[src/rtl/piso_shift_tx.sv]
`default_nettype none
// ============================================================================
// Module      : piso_shift_tx
// Description : Parallel-in serial-out transmitter with a valid/ready load
//               handshake, framed serial output and an end-of-word pulse.
// Revision    : 1.0 - initial release
// ============================================================================
module piso_shift_tx #(
    parameter int WIDTH     = 8,
    parameter bit MSB_FIRST = 1'b1
) (
    input  logic             clk,
    input  logic             R,
    input  logic [WIDTH-1:0] D,
    input  logic             load_valid,
    output logic             load_ready,
    output logic             Q,
    output logic             Qb,
    output logic             frame,
    output logic             done
);

    localparam int                 c_CNT_W    = $clog2(WIDTH);
    localparam int                 c_OUT_IDX  = MSB_FIRST ? WIDTH - 1 : 0;
    localparam logic [c_CNT_W-1:0] c_CNT_LOAD = c_CNT_W'(WIDTH - 1);

    localparam logic [1:0] c_IDLE  = 2'd0;
    localparam logic [1:0] c_SHIFT = 2'd1;
    localparam logic [1:0] c_DONE  = 2'd2;

    logic [1:0]         r_state;
    logic [WIDTH-1:0]   r_shift;
    logic [c_CNT_W-1:0] r_cnt;
    logic               r_frame;
    logic               r_done;
    logic               r_load_ready;
    logic [WIDTH-1:0]   w_shift_adv;

    // Zeros are shifted in, so the register drains to all-zero by the time
    // the word completes and Q naturally idles low.
    generate
        if (MSB_FIRST) begin : g_msb_first
            assign w_shift_adv = {r_shift[WIDTH-2:0], 1'b0};
        end else begin : g_lsb_first
            assign w_shift_adv = {1'b0, r_shift[WIDTH-1:1]};
        end
    endgenerate

    always_ff @(posedge clk) begin
        if (R) begin
            r_state      <= c_IDLE;
            r_shift      <= '0;
            r_cnt        <= '0;
            r_frame      <= 1'b0;
            r_done       <= 1'b0;
            r_load_ready <= 1'b1;
        end else begin
            case (r_state)
                c_IDLE: begin
                    if (load_valid) begin
                        r_state      <= c_SHIFT;
                        r_shift      <= D;
                        r_cnt        <= c_CNT_LOAD;
                        r_frame      <= 1'b1;
                        r_load_ready <= 1'b0;
                    end
                end
                c_SHIFT: begin
                    if (r_cnt == '0) begin
                        r_state <= c_DONE;
                        r_shift <= '0;
                        r_frame <= 1'b0;
                        r_done  <= 1'b1;
                    end else begin
                        r_shift <= w_shift_adv;
                        r_cnt   <= r_cnt - 1'b1;
                    end
                end
                c_DONE: begin
                    r_state      <= c_IDLE;
                    r_done       <= 1'b0;
                    r_load_ready <= 1'b1;
                end
                default: begin
                    r_state      <= c_IDLE;
                    r_shift      <= '0;
                    r_cnt        <= '0;
                    r_frame      <= 1'b0;
                    r_done       <= 1'b0;
                    r_load_ready <= 1'b1;
                end
            endcase
        end
    end

    assign Q          = r_shift[c_OUT_IDX];
    assign Qb         = ~r_shift[c_OUT_IDX];
    assign frame      = r_frame;
    assign done       = r_done;
    assign load_ready = r_load_ready;

endmodule
`default_nettype wire

[config.mk]
export PLATFORM = asap7
export DESIGN_NAME = piso_shift_tx
export DESIGN_NICKNAME = d
export VERILOG_FILES = /design/src/rtl/piso_shift_tx.sv
export SDC_FILE = /design/constraint.sdc
export NUM_CORES = 1
export LEC_CHECK = 0
export BUFFER_PORTS_ARGS = -buffer_cell BUFx2_ASAP7_75t_R
export CAP_MARGIN = 20
export CORE_MARGIN = 1
export CORE_UTILIZATION = 58
export CORNER = BC
export CTS_CLUSTER_DIAMETER = 10
export CTS_CLUSTER_SIZE = 24
export DETAILED_ROUTE_END_ITERATION = 8
export PLACE_DENSITY_LB_ADDON = 0.05
export SLEW_MARGIN = 10
export SYNTH_ARGS = -nofsm -noshare
export SYNTH_HDL_FRONTEND = slang
export SYNTH_SLANG_ARGS = --single-unit
[constraint.sdc]
# times in ps, capacitances in fF
create_clock -name clk -period 197 [get_ports clk]
set_input_delay 59.1 -clock clk [delete_from_list [all_inputs] [get_ports clk]]
set_output_delay 59.1 -clock clk [all_outputs]
set_load 3 [all_outputs]
==> out/metrics.cfg, run 1 <==
[run_status]
status=completed

[worst_setup_path]
r2r_slack_ps=42
crit_fanout=3
timing.rr.end=r_cnt[1]$_SDFFE_PP0P_
crit_type=flip-flop to output port
worst-path-stages=2
cp.required_ps=138
worstRegToRegCells=3
critPathLaunch=r_shift[7]$_SDFFE_PP0P_
crit_chain=INVx1, BUFx2
slowest_delay_ps=44
cp.arrival_ps=102
end_kind=output port
cp.buffers_inverters=2
worstSetupEndpoint=Q
startpoint_type=flip-flop
r2r_start=r_state[1]$_SDFFE_PP0P_
path_delay_family=flip-flops
cp_slowest_cell=DFFHQNx1

[route]
firstDrtPassIters=2
wl_m3_um=81
vias=784
wl_m2_um=88
drc=0
wl_per_cell_um=1.51
wirelength_um=190
final_antenna_net_count=0
m4_length_um=12
vias_per_cell=6.22
drt-initial-drc-count=35

[synthesis]
ys_ff_latch=16
syn-cell-area_um2=11.6
synth.yosys.seq_area_share_pct=40.1
syn_area_per_cell_um2=0.149
synth_fp_nets=89
synth_cell_type_count=23
yosysWarnings=1
synth_cells=78

[sta]
hold_violations=0
rsz0062_at_grt=no
finalCritPeriodShare_pct=81.7
post-route-min-period_ps=161
slew_violations=0
hold_slack_ps=40.2
slew_headroom_pct=79.6
setup_viol=0
setup_tns_ps=0
worstMarginPinSlew_ps=65.4
skew_ps=1.61
fmax_mhz=6210

[layout]
drive_gt1_share_pct=33.0
nNetsFinal=107
syn_to_final_growth_pct=16.3
antenna_cells=0

[clock_network]
clock_latency_ps=31
clk_path_buf_depth=2
numClockSinks=16
clkTransAtPathRegs_ps=19
cts_hold_buffers=0
cts_made_buffers=3
cts_root_buf=BUFx2
cts_tree=done
cts_resized=0
htreeDepth=1
cts_setup_buffers=0

[floorplanning]
die-height_um=6.48
die-area_um2=42.0
rows=16
start_util_pct=60.8
ioPinCount=16
core-area_um2=19.1
die_w_um=6.48

[placement]
port_buffers=15
gp_congestion=0.484
dp_hpwl_um=140

[job]
maxCapViolations=0

[power]
power.density_nw_per_um2=21600
vdd_drop_max_mv=6.59
leakage_nw=6.91
power.total_w=0.000293

[grt]
grt_max_degree=13
grtUsageTotal_pct=6.01
grt_pass1_vias=751
grt_pass1_wl_um=326
grt-ovfl-total=0

[hold_path]
holdCritPathClass=flip-flop to flip-flop

sequential cells by signal, indices dropped and copies added (netlist names):
name	cells
r_cnt	3
frame	1
done	1
r_state	2
r_shift	8
load_ready	1
cell families (layout without fill, tap and decap cells):
family	Yosys count	count (layout)	synth area share, %
compound gates	26	26	31.5
flops	16	16	40.1
xor+xnor	1	1	1.38
buf+inv	15	31	9.40
simple gates	20	20	17.7
where the power goes:
group          switching [W]   total, W  internal [W]
logic              0.0000451  0.0000824     0.0000373
clock network      0.0000357  0.0000565     0.0000208
registers          0.0000128   0.000154      0.000141
metrics by stage:
stage	instance area [um^2]	setup slack (ps)	cells	util, %
detailed placement	13.3	34.9	123	69.6
floorplan	11.6	59.5	78	-
CTS	13.5	35.8	126	70.7
global route	13.5	33.0	126	70.7
global placement	13.3	35.7	123	69.6
finish	13.5	36.0	126	70.7
metal layers:
layer / track usage [%] / up-vias / share of wire (%)
M7: 0 / - / 0
M6: 0 / 0 / 0
M5: 1.84 / 0 / 3.2
M4: 2.20 / 9 / 6.3
M3: 10.3 / 37 / 43
M2: 15.2 / 418 / 46
M1: - / 320 / -
cells in the mapped netlist, drive strengths merged:
master	count	area, um^2
BUF	6	0.700
AND4	2	0.219
AND3	3	0.277
AOI21	5	0.583
OR2	1	0.0875
NAND2	2	0.175
AOI221	8	1.63
AO21	4	0.350
OR4	8	0.846
OR3	3	0.306
DFFHQN	16	4.67
OAI21	7	0.816
AND2	1	0.146
INV	9	0.394
OA21	1	0.102
AOI211	1	0.175
XOR2	1	0.160
placed cells by master (no fill, tap or decap):
cell type	Yosys	final
OR4x2	2	2
INVx1	9	9
AND3x1	2	2
AO21x1	4	4
OR2x2	1	1
AOI221x1	8	8
NAND2x1	2	2
AND4x2	1	1
AND4x1	1	1
DFFHQNx1	16	16
AOI211x1	1	1
OA21x2	1	1
BUFx3	0	4
AND2x4	1	1
AND3x2	1	1
AOI21x1	5	5
BUFx2	2	18
XOR2x2	1	1
OAI21x1	7	7
OR3x1	2	2
OR3x4	1	1
OR4x1	6	6
worst min-delay path by stage:
stage,slack (ps),to,cells past startpoint,startpoint
4_1_cts,40,r_shift[1]$_SDFFE_PP0P_,1,r_shift[1]$_SDFFE_PP0P_
5_1_grt,42,r_shift[1]$_SDFFE_PP0P_,1,r_shift[1]$_SDFFE_PP0P_
2_1_floorplan,38,r_shift[1]$_SDFFE_PP0P_,1,r_shift[1]$_SDFFE_PP0P_
6_report,40,r_shift[1]$_SDFFE_PP0P_,1,r_shift[1]$_SDFFE_PP0P_
3_5_place_dp,40,r_shift[1]$_SDFFE_PP0P_,1,r_shift[1]$_SDFFE_PP0P_
3_3_place_gp,39,r_shift[1]$_SDFFE_PP0P_,1,r_shift[1]$_SDFFE_PP0P_
layout make-up:
| type | instances | area [um^2] |
|---|---|---|
| Multi-Input combinational cell | 47 | 5.88 |
| Fill cell | 116 | 5.60 |
| Inverter | 9 | 0.394 |
| Clock buffer | 3 | 0.219 |
| Sequential cell | 16 | 4.67 |
| Tap cell | 32 | 0.933 |
| Timing Repair Buffer | 19 | 1.44 |
No activity file was read; power rests on OpenSTA's default activity.
==> run 2: changes to the inputs <==
--- a/config.mk
+++ b/config.mk
@@ -8,7 +8,7 @@
 export BUFFER_PORTS_ARGS = -buffer_cell BUFx2_ASAP7_75t_R
 export CAP_MARGIN = 20
 export CORE_MARGIN = 1
-export CORE_UTILIZATION = 58
+export CORE_UTILIZATION = 54
 export CORNER = BC
 export CTS_CLUSTER_DIAMETER = 10
 export CTS_CLUSTER_SIZE = 24
==> constraint.sdc (replaced) <==
# times in ps, capacitances in fF
create_clock -name clk -period 150 [get_ports clk]
set_input_delay 45 -clock clk [delete_from_list [all_inputs] [get_ports clk]]
set_output_delay 45 -clock clk [all_outputs]
set_load 3 [all_outputs]
==> out/metrics.cfg, run 2 (synthesis gave the netlist of run 1 again) <==
[worst_setup_path]
cp.required_ps=105  ; was 138 ps
r2r_slack_ps=5  ; was 42 ps
startpoint_type=flip-flop  ; unchanged
r2r_start=r_state[1]$_SDFFE_PP0P_  ; unchanged
timing.rr.end=r_shift[1]$_SDFFE_PP0P_  ; was r_cnt[1]$_SDFFE_PP0P_
crit_fanout=3  ; unchanged
worstRegToRegCells=4  ; was 3
end_kind=output port  ; unchanged
cp.arrival_ps=102  ; about the same
crit_type=flip-flop to output port  ; unchanged

[clock_network]
cts_root_buf=BUFx2  ; unchanged
clock_latency_ps=31  ; about the same
cts_hold_buffers=0  ; unchanged
htreeDepth=1  ; unchanged
numClockSinks=16  ; unchanged
clk_path_buf_depth=2  ; unchanged
clkTransAtPathRegs_ps=20  ; was 19 ps
cts_made_buffers=3  ; unchanged
cts_tree=done  ; unchanged

[sta]
slew_headroom_pct=85.8  ; was 79.6%
setup_viol=0  ; unchanged
fmax_mhz=6810
worst_slack_ps=3.26  ; was 36.0 ps
setup_tns_ps=0  ; unchanged
hold_violations=0  ; unchanged
finalCritPeriodShare_pct=97.8
skew_ps=1.39  ; was 1.61 ps
slew_violations=0  ; unchanged
post-route-min-period_ps=147
worstMarginPinSlew_ps=45.4  ; was 65.4 ps
rsz0062_at_grt=no  ; unchanged

[route]
vias=817  ; was 784
vias_per_cell=6.19  ; was 6.22
firstDrtPassIters=2  ; unchanged
drc=0  ; unchanged
final_antenna_net_count=0  ; unchanged
wl_per_cell_um=1.48  ; was 1.51 um
drt-initial-drc-count=7  ; was 35
wirelength_um=195  ; was 190 um

[grt]
use_m4_pct=2.06  ; was 2.20%
grt_use_m2_pct=13.8  ; was 15.2%
grtUsageTotal_pct=6.04  ; was 6.01%
grt_use_m3_pct=10.9  ; was 10.3%
grt_max_degree=18  ; was 13
grt_pass1_vias=783  ; was 751
grt-ovfl-total=0  ; unchanged
grt_pass1_wl_um=331  ; was 326 um
busiest_layer=M2  ; unchanged

[placement]
port_buffers=15  ; unchanged
dpl.cell_count=128  ; was 123
dp_hpwl_um=155  ; was 140 um
dp_slack_ps=3.94  ; was 34.9 ps
place_area_um2=13.9  ; was 13.3 um^2
gp_congestion=0.482  ; was 0.484

[floorplanning]
rows=16  ; unchanged
die_w_um=6.64  ; was 6.48 um
start_util_pct=58.7  ; was 60.8%
core-area_um2=19.8  ; was 19.1 um^2
ioPinCount=16  ; unchanged
die-area_um2=44.1  ; was 42.0 um^2
die-height_um=6.64  ; was 6.48 um

[layout]
top_regs=r_shift x8, r_cnt x3, r_state x2  ; unchanged
nNetsFinal=113  ; was 107
largest-register=r_shift  ; unchanged
final_common_cell=BUFx2  ; unchanged
stdcell_area_um2=14.2  ; was 13.5 um^2
drive_gt1_share_pct=37.0  ; was 33.0%
stdcell_count=132  ; was 126
largest_reg_flops=8  ; unchanged
syn_to_final_growth_pct=21.8  ; was 16.3%
antenna_cells=0  ; unchanged
layout_common_cells=BUFx2, DFFHQNx1, INVx1  ; unchanged
final_util_pct=71.5  ; was 70.7%

[power]
power.density_nw_per_um2=28000  ; was 21600 nW/um^2
switchingPower_w=0.000127  ; was 0.0000936 W
internal_power_w=0.000270  ; was 0.000199 W
p_clk_share_pct=19.1  ; was 19.3%
vdd_drop_max_mv=9.63  ; was 6.59 mV
combPwrFrac_pct=30.8  ; was 28.1%
swShare_pct=32.0  ; about the same
sequentialPowerShare_pct=50.1  ; was 52.6%
leakage_nw=7.65  ; was 6.91 nW

[hold_path]
worstHoldEndpoint=r_shift[6]$_SDFFE_PP0P_  ; was r_shift[1]$_SDFFE_PP0P_
holdCritPathClass=input pin to flip-flop  ; was flip-flop to flip-flop
min_from=D[6]  ; was r_shift[1]$_SDFFE_PP0P_
holdPathStages=3  ; was 1

[job]
maxCapViolations=0  ; unchanged

[run_status]
status=completed  ; unchanged

[run 2: cell types whose count changed in the layout (fill, tap and decap cells not counted), sizes merged]
cell	change
BUF	+6
[run 2: final cells by class]
class                           count  area, um^2
Multi-Input combinational cell     47        5.88
Clock buffer                        3       0.219
Tap cell                           32       0.933
Inverter                            9       0.394
Fill cell                         106        5.66
Sequential cell                    16        4.67
Timing Repair Buffer               25        2.08
[run 2: how the worst max path moves through the flow]
stage,from,to,slack [ps],cells after the start
after floorplan,r_cnt[0]$_SDFFE_PP0P_,done$_SDFFE_PP0P_,16,4
after global placement,load_valid,r_shift[0]$_SDFFE_PP0P_,6,5
after detailed placement,load_valid,r_shift[0]$_SDFFE_PP0P_,4,5
after CTS,r_shift[7]$_SDFFE_PP0P_,Q,2,2
after global routing,r_shift[7]$_SDFFE_PP0P_,Q,0.2,2
final,r_shift[7]$_SDFFE_PP0P_,Q,3,2
[run 2: worst max-delay path, stage by stage, from the launching register on]
cell and delay, ps:
DFFHQNx1 44, INVx1 9, BUFx2 17
[run 2: power groups by stage]
| stage | Combinational (W) | Sequential (W) | Clock [W] |
|---|---|---|---|
| 3_5_place_dp | 0.000121 | 0.000205 | 0 |
| 2_1_floorplan | 0.0000964 | 0.000206 | 0 |
| 3_3_place_gp | 0.000120 | 0.000205 | 0 |
| 6_report | 0.000122 | 0.000199 | 0.0000758 |
| 5_1_grt | 0.000128 | 0.000200 | 0.0000811 |
| 4_1_cts | 0.000121 | 0.000199 | 0.0000766 |
[run 2: repair_timing]
item	4_1_cts	5_1_grt
setup endpoints to repair	0	1
hold endpoints to repair	0	0
setup buffers	0	1
gates resized for setup	0	0
[run 2: metrics by stage]
step	hold WS (ps)	power, W
finish	29.9	0.000397
global route	29.1	0.000409
CTS	29.8	0.000397
detailed placement	39.1	0.000326
global placement	38.9	0.000325
floorplan	37.7	0.000303
[run 2: routing by layer]
layer	up-vias	wire length (um)
M5	0	7
M6	0	0
M4	11	15
M3	38	88
M1	332	-
M2	436	83
M7	-	0
==> run 3: changes to the inputs <==
--- a/config.mk
+++ b/config.mk
@@ -13,6 +13,7 @@
 export CTS_CLUSTER_DIAMETER = 10
 export CTS_CLUSTER_SIZE = 24
 export DETAILED_ROUTE_END_ITERATION = 8
+export GPL_TIMING_DRIVEN = 0
 export PLACE_DENSITY_LB_ADDON = 0.05
 export SLEW_MARGIN = 10
 export SYNTH_ARGS = -nofsm -noshare
==> out/metrics.cfg, run 3 (synthesis gave the netlist of run 1 again) <==
[worst_setup_path]
crit_fanout=3  ; unchanged
worst-path-stages=2  ; unchanged
cp.arrival_ps=103  ; was 102 ps
end_kind=output port  ; unchanged
worstRegToRegCells=4  ; unchanged
path_delay_family=flip-flops  ; unchanged
cp.required_ps=105  ; about the same
cp.buffers_inverters=2  ; unchanged
crit_chain=INVx1, BUFx3  ; was INVx1, BUFx2
slowest_delay_ps=44  ; about the same
startpoint_type=flip-flop  ; unchanged
r2r_slack_ps=8  ; was 5 ps
cp_slowest_cell=DFFHQNx1  ; unchanged
crit_type=flip-flop to output port  ; unchanged

[power]
vdd_drop_max_mv=9.68  ; was 9.63 mV
leakage_nw=7.49  ; was 7.65 nW
power.density_nw_per_um2=29600  ; was 28000 nW/um^2

[sta]
slew_headroom_pct=85.3  ; was 85.8%
skew_ps=2.80  ; was 1.39 ps
setup_tns_ps=0  ; unchanged
hold_violations=0  ; unchanged
finalCritPeriodShare_pct=98.4  ; was 97.8%
rsz0062_at_grt=yes  ; was no
hold_slack_ps=22.2  ; was 29.9 ps
worstMarginPinSlew_ps=47.1  ; was 45.4 ps
slew_violations=0  ; unchanged
post-route-min-period_ps=148  ; was 147 ps
fmax_mhz=6780  ; was 6810 MHz
setup_viol=0  ; unchanged

[grt]
grt-ovfl-total=0  ; unchanged
grt_max_degree=11  ; was 18
grt_pass1_wl_um=350  ; was 331 um
grtUsageTotal_pct=6.40  ; was 6.04%
grt_pass1_vias=825  ; was 783

[layout]
largest_reg_flops=8  ; unchanged
layout_common_cells=BUFx2, DFFHQNx1, INVx1  ; unchanged
nNetsFinal=110  ; was 113
drive_gt1_share_pct=35.7  ; was 37.0%
final_common_cell=BUFx2  ; unchanged
antenna_cells=0  ; unchanged
syn_to_final_growth_pct=21.2  ; was 21.8%
final_util_pct=71.1  ; was 71.5%
largest-register=r_shift  ; unchanged
top_regs=r_shift x8, r_cnt x3, r_state x2  ; unchanged

[clock_network]
htreeDepth=1  ; unchanged
cts_made_buffers=3  ; unchanged
cts_tree=done  ; unchanged
clock_latency_ps=33  ; was 31 ps
cts_hold_buffers=0  ; unchanged
clk_path_buf_depth=2  ; unchanged
numClockSinks=16  ; unchanged
clkTransAtPathRegs_ps=22  ; was 20 ps
cts_root_buf=BUFx2  ; unchanged

[floorplanning]
start_util_pct=58.7  ; unchanged
core-area_um2=19.8  ; unchanged
die_w_um=6.64  ; unchanged
rows=16  ; unchanged
ioPinCount=16  ; unchanged
die-height_um=6.64  ; unchanged
die-area_um2=44.1  ; unchanged

[route]
final_antenna_net_count=0  ; unchanged
vias=789  ; was 817
firstDrtPassIters=2  ; unchanged
vias_per_cell=6.07  ; was 6.19
drt-initial-drc-count=14  ; was 7
drc=0  ; unchanged
wirelength_um=208  ; was 195 um
wl_per_cell_um=1.60  ; was 1.48 um

[placement]
dp_hpwl_um=153  ; was 155 um
gp_congestion=0.481  ; was 0.482
port_buffers=15  ; unchanged

[job]
maxCapViolations=0  ; unchanged

[hold_path]
holdPathStages=2  ; was 3
holdCritPathClass=input pin to flip-flop  ; unchanged

[run_status]
status=completed  ; unchanged

run 3: cell count changes in the layout (fill, tap and decap cells not counted):
cell	before	now
BUFx2	18	19
BUFx3	8	2
BUFx4f	0	2
BUFx6f	2	3
run 3: routing by layer:
layer  routed length [um]  global-route usage, %
M2                     82                   13.5
M4                     14                   3.24
M5                      7                   2.01
M7                      0                      0
M6                      0                      0
M3                    105                   12.6
run 3: path summary, 6_finish.rpt:
check                               start                 endpoint
setup / recovery  r_shift[7]$_SDFFE_PP0P_                        Q
hold / removal                          R  r_shift[2]$_SDFFE_PP0P_
hold reg to reg   r_shift[1]$_SDFFE_PP0P_  r_shift[1]$_SDFFE_PP0P_
setup reg to reg    r_cnt[0]$_SDFFE_PP0P_  r_shift[3]$_SDFFE_PP0P_
run 3: cell type report:
class,instances,area (um^2)
Buffer,6,0.700
Clock buffer,4,0.335
Sequential cell,16,4.67
Inverter,9,0.394
Timing Repair Buffer,16,1.20
Multi-Input combinational cell,47,5.88
Tap cell,32,0.933
Fill cell,101,5.73
run 3: repair_timing:
action,CTS,global route
setup buffers,1,0
gates resized for setup,0,1
setup endpoints to repair,1,1
endpoints found under the hold margin,0,0
run 3: stage by stage:
step / instance area, um^2 / std cells / total power (W) / setup WS [ps]
after global routing: 14.1 / 130 / 0.000430 / -0.770
after detailed placement: 13.7 / 125 / 0.000327 / 3.77
after CTS: 14.1 / 130 / 0.000420 / 1.32
after floorplan: 11.6 / 78 / 0.000303 / 15.8
final: 14.1 / 130 / 0.000417 / 2.41
after global placement: 13.7 / 125 / 0.000325 / 4.00
run 3: power breakdown:
part / internal [W] / total (W) / switching [W]
Sequential: 0.000185 / 0.000201 / 0.0000157
Clock: 0.0000431 / 0.0000947 / 0.0000516
Combinational: 0.0000580 / 0.000122 / 0.0000637
Total: 0.000286 / 0.000417 / 0.000131
